File: src/rtl/lsu_pkg.sv
// Shared definitions for the load/store unit: funct3 encodings, FSM states
// and access-legality helpers.
package lsu_pkg;

    localparam logic [2:0] F3_B  = 3'b000;
    localparam logic [2:0] F3_H  = 3'b001;
    localparam logic [2:0] F3_W  = 3'b010;
    localparam logic [2:0] F3_BU = 3'b100;
    localparam logic [2:0] F3_HU = 3'b101;

    typedef enum logic [1:0] {
        S_IDLE  = 2'd0,
        S_READ  = 2'd1,
        S_WRITE = 2'd2,
        S_RESP  = 2'd3
    } lsu_state_t;

    function automatic logic isMisaligned(input logic [2:0] funct3, input logic [1:0] offset);
        logic mis;
        mis = 1'b0;
        case (funct3)
            F3_H, F3_HU: mis = offset[0];
            F3_W:        mis = (offset != 2'b00);
            default:     mis = 1'b0;
        endcase
        return mis;
    endfunction

    // Stores only have B/H/W; loads additionally have BU/HU.
    function automatic logic isUnsupported(input logic we, input logic [2:0] funct3);
        logic bad;
        if (we) begin
            bad = (funct3 != F3_B) && (funct3 != F3_H) && (funct3 != F3_W);
        end else begin
            bad = (funct3 == 3'b011) || (funct3 == 3'b110) || (funct3 == 3'b111);
        end
        return bad;
    endfunction

endpackage

File: src/rtl/lsu_lane.sv
// Combinational lane logic: extracts and extends load data from a memory word,
// and merges sub-word store data into a memory word.
module lsu_lane
    import lsu_pkg::*;
#(
    parameter int DATA_W = 32
) (
    input  logic [2:0]        funct3,
    input  logic [1:0]        offset,
    input  logic [DATA_W-1:0] rword,
    input  logic [DATA_W-1:0] wdata,
    output logic [DATA_W-1:0] loadData,
    output logic [DATA_W-1:0] mergeWord
);

    logic        [7:0]  byteSel;
    logic        [15:0] halfSel;
    logic signed [7:0]  byteS;
    logic signed [15:0] halfS;

    always_comb begin
        byteSel = 8'h00;
        case (offset)
            2'd0:    byteSel = rword[7:0];
            2'd1:    byteSel = rword[15:8];
            2'd2:    byteSel = rword[23:16];
            default: byteSel = rword[31:24];
        endcase
    end

    // Halfword lane ignores offset[0]; a misaligned request never reaches here in trap builds.
    assign halfSel = offset[1] ? rword[31:16] : rword[15:0];
    assign byteS   = byteSel;
    assign halfS   = halfSel;

    always_comb begin
        loadData = rword;
        case (funct3)
            F3_B:    loadData = DATA_W'(byteS);
            F3_H:    loadData = DATA_W'(halfS);
            F3_BU:   loadData = {{(DATA_W-8){1'b0}}, byteSel};
            F3_HU:   loadData = {{(DATA_W-16){1'b0}}, halfSel};
            default: loadData = rword;
        endcase
    end

    always_comb begin
        mergeWord = wdata;
        case (funct3)
            F3_B: begin
                mergeWord = rword;
                case (offset)
                    2'd0:    mergeWord[7:0]   = wdata[7:0];
                    2'd1:    mergeWord[15:8]  = wdata[7:0];
                    2'd2:    mergeWord[23:16] = wdata[7:0];
                    default: mergeWord[31:24] = wdata[7:0];
                endcase
            end
            F3_H: begin
                mergeWord = rword;
                if (offset[1]) mergeWord[31:16] = wdata[15:0];
                else           mergeWord[15:0]  = wdata[15:0];
            end
            default: mergeWord = wdata;
        endcase
    end

endmodule

File: src/rtl/load_store_unit.sv
// Word-level memory initiator for RV32I loads/stores with sub-word RMW.
// Define LSU_MISALIGN_TRAP_EN to reject misaligned accesses with rsp_err.
module load_store_unit
    import lsu_pkg::*;
#(
    parameter int ADDR_W = 32,
    parameter int DATA_W = 32
) (
    input  logic              clk,
    input  logic              rst_n,
    input  logic              req_valid,
    output logic              req_ready,
    input  logic              req_we,
    input  logic [2:0]        req_funct3,
    input  logic [ADDR_W-1:0] req_addr,
    input  logic [DATA_W-1:0] req_wdata,
    output logic              rsp_valid,
    output logic [DATA_W-1:0] rsp_rdata,
    output logic              rsp_err,
    output logic [ADDR_W-1:0] mem_adr,
    output logic [DATA_W-1:0] mem_wdata,
    output logic              mem_write,
    input  logic [DATA_W-1:0] mem_rdata
);

    lsu_state_t        state, stateNext;
    logic              errQ;
    logic              weQ;
    logic [2:0]        funct3Q;
    logic [ADDR_W-1:0] addrQ;
    logic [DATA_W-1:0] wdataQ;
    logic [DATA_W-1:0] wordQ;
    logic [DATA_W-1:0] loadData;
    logic [DATA_W-1:0] mergeWord;
    logic              acceptErr;
    logic              accept;

`ifdef LSU_MISALIGN_TRAP_EN
    assign acceptErr = isUnsupported(req_we, req_funct3) || isMisaligned(req_funct3, req_addr[1:0]);
`else
    assign acceptErr = isUnsupported(req_we, req_funct3);
`endif

    assign accept = req_valid && (state == S_IDLE);

    lsu_lane #(.DATA_W(DATA_W)) uLane (
        .funct3    (funct3Q),
        .offset    (addrQ[1:0]),
        .rword     (mem_rdata),
        .wdata     (wdataQ),
        .loadData  (loadData),
        .mergeWord (mergeWord)
    );

    always_ff @(posedge clk) begin
        if (!rst_n) begin
            state <= S_IDLE;
            errQ  <= 1'b0;
        end else begin
            state <= stateNext;
            if (accept) errQ <= acceptErr;
        end
    end

    always_comb begin
        stateNext = state;
        case (state)
            S_IDLE: begin
                if (req_valid) begin
                    if (acceptErr)                        stateNext = S_RESP;
                    else if (req_we && req_funct3 == F3_W) stateNext = S_WRITE;
                    else                                  stateNext = S_READ;
                end
            end
            S_READ:  stateNext = weQ ? S_WRITE : S_RESP;
            S_WRITE: stateNext = S_RESP;
            default: stateNext = S_IDLE;
        endcase
    end

    // Request capture and read-cycle result; outputs are gated by state, so no reset needed.
    always_ff @(posedge clk) begin
        if (accept) begin
            weQ     <= req_we;
            funct3Q <= req_funct3;
            addrQ   <= req_addr;
            wdataQ  <= req_wdata;
            wordQ   <= req_wdata;
        end else if (state == S_READ) begin
            wordQ <= weQ ? mergeWord : loadData;
        end
    end

    always_comb begin
        req_ready = (state == S_IDLE);
        rsp_valid = (state == S_RESP);
        rsp_err   = (state == S_RESP) && errQ;
        rsp_rdata = '0;
        mem_adr   = '0;
        mem_wdata = '0;
        mem_write = 1'b0;
        if (state == S_RESP && !errQ && !weQ) rsp_rdata = wordQ;
        if (state == S_READ || state == S_WRITE) mem_adr = {addrQ[ADDR_W-1:2], 2'b00};
        if (state == S_WRITE) begin
            mem_wdata = wordQ;
            // Reset during WRITE must keep the memory from committing on that edge.
            mem_write = rst_n;
        end
    end

endmodule

File: config.mk
export PLATFORM = asap7
export DESIGN_NAME = load_store_unit
export DESIGN_NICKNAME = d
export VERILOG_FILES = /design/src/rtl/lsu_pkg.sv /design/src/rtl/lsu_lane.sv /design/src/rtl/load_store_unit.sv
export SDC_FILE = /design/constraint.sdc
export NUM_CORES = 1
export LEC_CHECK = 0
export BUFFER_PORTS_ARGS = -buffer_cell BUFx2_ASAP7_75t_R
export CORE_AREA = 1 1 13.8 14
export CORNER = TC
export DETAILED_ROUTE_END_ITERATION = 12
export DIE_AREA = 0 0 14.8 15
export GPL_ROUTABILITY_DRIVEN = 0
export GPL_TIMING_DRIVEN = 0
export PLACE_DENSITY_LB_ADDON = 0.08
export SLEW_MARGIN = 20
export SYNTH_ARGS = -nofsm -noshare
export SYNTH_HDL_FRONTEND = slang
export SYNTH_SLANG_ARGS = --single-unit
File: constraint.sdc
# times in ps, capacitances in fF
create_clock -name clk -period 590 [get_ports clk]
set_input_delay 88.5 -clock clk [delete_from_list [all_inputs] [get_ports clk]]
set_output_delay 88.5 -clock clk [all_outputs]
set_load 1 [all_outputs]
## After elaboration in Yosys (flattened, before gate mapping)

Cells that the tools add are included.

| storage, ports and cells | value |
|---|---|
| output and inout port bits | 100 |
| word-level logic and storage cells | 63 |
| register bits after elaboration | 103 |

| operators by class | value |
|---|---|
| mux-type cells | 23 |
| reduce and logical (&&, ||, !) cells | 18 |
| equal/unequal tests | 15 |

Operators with widths:

| operator | count |
|---|---|
| 32-bit two-way mux | 6 |
| 32-bit case mux with 4 select lines | 1 |
| 32-bit case mux with 2 select lines | 1 |
| 16-bit two-way mux | 3 |
| 8-bit two-way mux | 4 |
| 8-bit case mux with 3 select lines | 1 |
| 3-bit == test (second input constant) | 4 |
| 1-bit logical AND | 7 |
| 2-bit == test (second input constant) | 3 |
| 3-bit by 2-bit == test with 1-bit output (second input constant) | 2 |
| 2-bit two-way mux | 3 |
| 2-bit case mux with 3 select lines | 1 |
| 2-bit by 1-bit == test with 1-bit output (second input constant) | 2 |
| 2-bit logical NOT | 2 |
| 3-bit by 1-bit == test with 1-bit output (second input constant) | 1 |
| 3-bit logical NOT | 1 |
| 1-bit logical OR | 3 |
| 1-bit two-way mux | 3 |
| 3-bit by 1-bit inequality test with 1-bit output (second input constant) | 1 |
| 3-bit by 2-bit inequality test with 1-bit output (second input constant) | 1 |
| 3-bit nonzero test | 1 |
| 3-bit OR reduction | 1 |
| 1-bit logical NOT | 2 |
| 2-bit inequality test (second input constant) | 1 |
| 2-bit nonzero test | 1 |

## Logic depth before layout (Yosys ltp)

Gate-level depths: netlist of the first run.

| depth | value |
|---|---|
| word-level depth | 7 |
| depth in mapped cells | 8 |
| mapped depth without buffers | 6 |

## Modules after synthesis

A second synthesis of the first run with hierarchy kept.

| second synthesis, totals | value |
|---|---|
| cells, all modules | 818 |
| area total of the unflattened synthesis | 98.677 µm² |

By module, submodules not included:

| module | instances | cells an instance | area an instance (µm²) | sequential area each (µm²) |
|---|---|---|---|---|
| load_store_unit | 1 | 609 | 76.545 | 30.035 |
| lsu_lane | 1 | 209 | 22.132 | 0.000 |

## Worst setup path before layout of the first run

OpenSTA, ideal clock, no wires.

| path | value |
|---|---|
| kind | reg-to-output |
| start | register state[1] |
| end | output rsp_rdata[10] |
| arrival | 224.7 ps |
| stages on the path, launching flop included | 7 |
| required time | 501.5 ps |
| setup slack | 276.8 ps |
| path through | DFFHQNx1 BUFx2 OR2x2 OR3x1 BUFx2 BUFx2 NOR2x1 |

| on the way | value |
|---|---|
| cells in the longest elaborated chain, start to end | 4 |

RTL lines:

| element | line | source |
|---|---|---|
| start: declaration | load_store_unit.sv:26 | `lsu_state_t state, stateNext;` |
| start signal: assignment | load_store_unit.sv:60 | `state <= stateNext;` |
| 2-bit == test | load_store_unit.sv:102 | `if (state == S_RESP && !errQ && !weQ) rsp_rdata = wordQ;` |
| 1-bit logical AND (2 in series) | load_store_unit.sv:102 |  |
| 32-bit two-way mux | load_store_unit.sv:102 |  |
| end: declaration | load_store_unit.sv:18 | `output logic [DATA_W-1:0] rsp_rdata,` |

Every way passes these cells.

## Worst setup path in the final report of the first run

| path | value |
|---|---|
| start | register state[1] |
| end | output rsp_rdata[5] |

Same word-level chain as after synthesis.

==> results_dict.tcl, run 1 <==
set metrics [dict create \
    n_fill_cell 919 \
    hpwl_mm 2.140 \
    crit_family "buffers and inverters" \
    start_kind "flop" \
    postRouteAntennaNets 0 \
    hp-class "primary input to flop" \
    setup_tns_ps 0 \
    fin_skew_ps 4.735 \
    drt-total-wl_mm 2.686 \
    clock_latency_ps 67 \
    relSlewSlack_pct 70.97 \
    hold_buffers 0 \
    io_pins 203 \
    crit_arrival_ps 353 \
    critPathMaxFanout 10 \
    clockRootBuffer "BUFx4" \
    syn_area_um2 92.77 \
    synthArstFlopShare_pct 0 \
    rsz0062_at_grt "no" \
    cts_tree "done" \
    drc_errors 0 \
    drtPass1Iterations 4 \
    grt.total_usage_pct 14.49 \
    synth_area_per_cell_um2 0.1224 \
    cp.required_ps 501 \
    die_h_um 15 \
    cts_setup_buffers 0 \
    synth_flop_cell "DFFHQNx1" \
    grt_pass1_vias 7916 \
    worst-path-buf-inv 4 \
    fp.coreArea_um2 161.7 \
    htreeDepth 3 \
    dieArea_um2 222.0 \
    yosysMostFrequentCell "NOR2x1" \
    hold_viol_final 0 \
    yosys_warnings 1 \
    critPathKind "flop to output pin" \
    multiInputGateArea_um2 55.21 \
    setup_ws_ps 148.4 \
    p_per_area_mw_per_mm2 8815 \
    grt_max_degree 16 \
    drtIter0Drc 252 \
    num_vias 8260 \
    slew_viol_final 0 \
    regArea_um2 30.03 \
    leakagePower_nw 92.96 \
    via_per_inst 7.734 \
    ys_types 39 \
    wl_per_cell_um 2.515 \
    path_cells "BUFx2 -> OR2x2 -> OR3x1 -> BUFx2 -> BUFx2 -> NOR2x1 -> BUFx2" \
    grt_pass1_wl_mm 4.009 \
    cp-end-kind "output pin" \
    grt_overflow_total 0 \
    syn_inst 758 \
    nNetsFinal 1073 \
    cts_made_buffers 9 \
    cts_sinks 103 \
    io_buffers 200 \
    maxCapViolCount 0 \
    synth_top_cell_area_share_pct 32.37 \
    fin_crit_ps 441.6 \
    synth_top_cell_by_area "DFFHQNx1" \
    worst_path_max_delay_cell "DFFHQNx1" \
    synth.top_cells.by_count "NOR2x1 (157), AO21x1 (107), DFFHQNx1 (103), BUFx2 (49), INVx1 (47)" \
    clk_pin_slew_ps 30 \
    die_x_um 14.80 \
    cts_resized 0 \
    worst_path_most_repeated_cell "BUFx2" \
    fmax_ghz 2.264 \
    initial_utilization_pct 57.37 \
    rrSetupSlack_ps 276 \
    synthTopCellsByArea "DFFHQNx1 (32%), NOR2x1 (15%), AO21x1 (10%)" \
    area_growth_pct 20.81 \
    yosysSeqAreaShare_pct 32.37 \
    antenna_cells 0 \
    drive_above_1_share_pct 41.07 \
    slowest_delay_ps 62 \
    pre_cts_slack_ps 229.3 \
    synth_seq_cells 103 \
    irDropWorstVdd_v 0.002421 \
    status "completed" \
    period_share_pct 74.85 \
    rows 47 \
    setup_viol 0 \
    tightest_slew_ps 92.90 \
    cts_buffer_depth 2 \
]
## path summary, 6_finish.rpt
check              startpoint           end  cells past startpoint
hold / removal    req_addr[7]      addrQ[7]                      2
setup reg to reg     state[1]      wordQ[8]                      6
hold reg to reg     wordQ[16]     wordQ[16]                      1
setup / recovery     state[1]  rsp_rdata[5]                      7
## sequential cells by signal, summed over array words and instances, names as in the netlist
register	count
wdataQ	32
errQ	1
wordQ	32
funct3Q	3
state	2
addrQ	32
weQ	1
## logic make-up (layout without fill, tap and decap cells)
family / after synthesis / count (layout) / synth area share (%)
flops: 103 / 103 / 32.37
buf+inv: 112 / 327 / 8.062
other cells: 1 / 2 / 0.04715
simple gates: 259 / 259 / 24.88
compound gates: 282 / 282 / 34.46
xor+xnor: 1 / 1 / 0.1729
## through the flow
step	power [W]	util, %	instances	hold WS (ps)	area, um2
floorplan	0.0007585	-	759	57.44	92.82
global placement	0.0008543	68.10	1053	58.58	110.1
detailed placement	0.0008615	68.10	1053	59.06	110.1
CTS	0.0009821	69.30	1068	36.12	112.1
global route	0.001013	69.30	1068	32.90	112.1
finish	0.0009880	69.30	1068	37.17	112.1
## layer usage
layer	wire [um]	GRT usage (%)	up-vias	part of all wire, %
M2	814	29.30	4181	30
M5	192	6.672	2	7.1
M4	417	5.767	183	16
M3	1262	29.11	814	47
M1	-	-	3080	-
M7	0	0	-	0
M6	0	0	0	0
## cell type report
cell class | instances | share of cell area [%]
Multi-Input combinational cell | 542 | 49.27
Sequential cell | 103 | 26.80
Timing Repair Buffer | 200 | 13.01
Buffer | 63 | 4.696
Tap cell | 94 | 2.446
Inverter | 49 | 1.977
Clock buffer | 14 | 1.665
Tie cell | 2 | 0.07805
Clock inverter | 1 | 0.06505
## power by group
part	leakage [nW]	internal, W	switching [W]	total [W]
logic	66.8	0.000227	0.000232	0.000459
registers	23.6	0.000322	0.0000789	0.000401
clock network	2.52	0.0000600	0.0000681	0.000128
total	93.0	0.000609	0.000379	0.000988
## cells in the final DEF, fill, tap and decap left out, drive strengths merged, types with 19 or more instances in the layout
cell,n
BUF,277
NOR2,157
AO21,108
DFFHQN,103
INV,50
NAND2,44
OA21,34
OA211,33
OAI21,30
AND3,19
OA222,19
AOI22,19
Power figures use the tool's default switching activity.
==> run 2: changes to the inputs <==
--- a/config.mk
+++ b/config.mk
@@ -6,10 +6,10 @@
 export NUM_CORES = 1
 export LEC_CHECK = 0
 export BUFFER_PORTS_ARGS = -buffer_cell BUFx2_ASAP7_75t_R
-export CORE_AREA = 1 1 13.8 14
+export CORE_AREA = 1 1 14.3 14.5
 export CORNER = TC
 export DETAILED_ROUTE_END_ITERATION = 12
-export DIE_AREA = 0 0 14.8 15
+export DIE_AREA = 0 0 15.3 15.5
 export GPL_ROUTABILITY_DRIVEN = 0
 export GPL_TIMING_DRIVEN = 0
 export PLACE_DENSITY_LB_ADDON = 0.08
==> constraint.sdc (replaced) <==
# times in ps, capacitances in fF
create_clock -name clk -period 410 [get_ports clk]
set_input_delay 61.5 -clock clk [delete_from_list [all_inputs] [get_ports clk]]
set_output_delay 61.5 -clock clk [all_outputs]
set_load 1 [all_outputs]
==> run 2 against run 1 <==
Flip-flop and latch count unchanged. Clock power up 84%. Setup slack worse by 140 ps. Critical endpoint is now rsp_rdata[8]. First-iteration DRC count down 12%. Sequential share of layout area down 0.21 points. Largest cell class unchanged. Clock skew down 0.17 ps.
==> results_dict.tcl, run 2 (synthesized netlist as in run 1, its figures left out) <==
set metrics [dict create \
    drt-total-wl_mm 2.748 \
    worst_path_most_repeated_cell "BUFx2" \
    clockRootBuffer "BUFx4" \
    leakagePower_nw 94.59 \
    pre_cts_slack_ps 70.06 \
    fin_crit_ps 397.5 \
    grt.total_usage_pct 13.79 \
    fp.coreArea_um2 175.0 \
    largestRegisters "addrQ x32, wdataQ x32, wordQ x32" \
    cts_tree "done" \
    drtPass1Iterations 4 \
    initial_utilization_pct 53.00 \
    grt_max_degree 17 \
    wl_m4_um 405 \
    wl_per_cell_um 2.563 \
    n_fill_cell 1022 \
    cp.required_ps 349 \
    critPathKind "flop to output pin" \
    rows 49 \
    area_growth_pct 21.81 \
    dieArea_um2 237.2 \
    grt_pass1_vias 7420 \
    drtIter0Drc 223 \
    cts_sinks 103 \
    fmax_ghz 2.516 \
    cts_made_buffers 9 \
    grt_pass1_wl_mm 4.015 \
    fin_skew_ps 4.568 \
    irDropWorstVdd_v 0.003233 \
    period_share_pct 96.95 \
    htreeDepth 3 \
    worst_path_max_delay_cell "DFFHQNx1" \
    hpwl_mm 2.095 \
    wl_m3_mm 1.251 \
    io_pins 203 \
    tightest_slew_ps 117.6 \
    p_per_area_mw_per_mm2 13020 \
    io_buffers 200 \
    final_common_cell "BUFx2" \
    status "completed" \
    maxCapViolCount 0 \
    setup_viol 0 \
    critPathMaxFanout 10 \
    hold_viol_final 0 \
    setup_tns_ps 0 \
    die_x_um 15.30 \
    path_cells "BUFx3 -> OR2x2 -> OR3x1 -> BUFx2 -> BUFx4f -> NOR2x1 -> BUFx2" \
    slew_viol_final 0 \
    nNetsFinal 1072 \
    postRouteAntennaNets 0 \
    relSlewSlack_pct 63.25 \
    num_vias 8156 \
    antenna_cells 0 \
    hp-class "primary input to flop" \
    drive_above_1_share_pct 41.17 \
    drc_errors 0 \
    slowest_delay_ps 62 \
    setup_ws_ps 12.50 \
    hold_buffers 0 \
    die_h_um 15.50 \
    clock_latency_ps 69 \
    wl_m2_um 937 \
    grt_overflow_total 0 \
    clk_pin_slew_ps 32 \
    layout_common_cells "BUFx2 (245), NOR2x1 (157), AO21x1 (107)" \
    rsz0062_at_grt "no" \
    via_per_inst 7.608 \
    start_kind "flop" \
    cp-end-kind "output pin" \
    cts_buffer_depth 2 \
    crit_arrival_ps 336 \
]
==> run 2: cell types whose count changed in the layout (fill, tap and decap cells not counted) <==
cell      change
DFFHQNx1      -1
BUFx24        +2
BUFx4f        +1
BUFx2         -5
BUFx3         +2
DFFHQNx2      +1
==> run 2: final cells by class <==
type / count / area, um2 / share of cell area [%]
buffer: 62 / 5.307 / 4.696
clock buffer: 15 / 2.624 / 2.322
clock inverter: 1 / 0.07290 / 0.06451
inverter: 49 / 2.216 / 1.961
multi-input combinational: 542 / 55.21 / 48.86
sequential: 103 / 30.05 / 26.59
tap: 98 / 2.858 / 2.529
tie: 2 / 0.08748 / 0.07741
timing repair buffer: 200 / 14.58 / 12.90
==> run 2: metrics by stage <==
stage	utilization [%]	power, W	hold slack, ps	std cells	cell area (um2)
after detailed placement	62.99	0.001241	59.10	1057	110.3
after global routing	64.56	0.001510	2.929	1072	113.0
after global placement	62.99	0.001238	58.61	1057	110.3
after CTS	64.56	0.001465	7.025	1073	113.0
after floorplan	-	0.001092	57.44	759	92.82
final	64.56	0.001471	8.123	1072	113.0
==> run 2: timing repair <==
item	CTS	global route
setup buffers	0	0
endpoints found under the setup margin	30	40
gates resized for setup	3	4
pin swaps	0	0
==> run 2: worst paths after layout <==
check | startpoint | to | cells after the start | slack (ps)
max | state[1] | rsp_rdata[8] | 7 | 13
min | req_addr[30] | addrQ[30] | 2 | 8
max reg2reg | state[1] | wordQ[14] | 6 | 95
min reg2reg | wordQ[4] | wordQ[4] | 1 | 59
==> run 2: critical path: cells and delay by family (launching register included) <==
kind | cells | cell delay (ps)
buffers and inverters | 4 | 126
and+or+nand+nor | 3 | 74
DFF | 1 | 62
==> run 2: layer usage <==
| layer | part of all wire (%) | track usage (%) |
|---|---|---|
| M7 | 0 | 0 |
| M6 | 0 | 0 |
| M5 | 5.6 | 5.162 |
| M4 | 15 | 6.082 |
| M3 | 46 | 26.55 |
| M2 | 34 | 29.93 |
==> run 2: power by group <==
| part | internal (W) | leakage (nW) | switching (W) | total [W] |
|---|---|---|---|---|
| sequential | 0.000464 | 23.7 | 0.000113 | 0.000577 |
| clock | 0.000130 | 3.81 | 0.000104 | 0.000235 |
| combinational | 0.000326 | 67.1 | 0.000333 | 0.000660 |
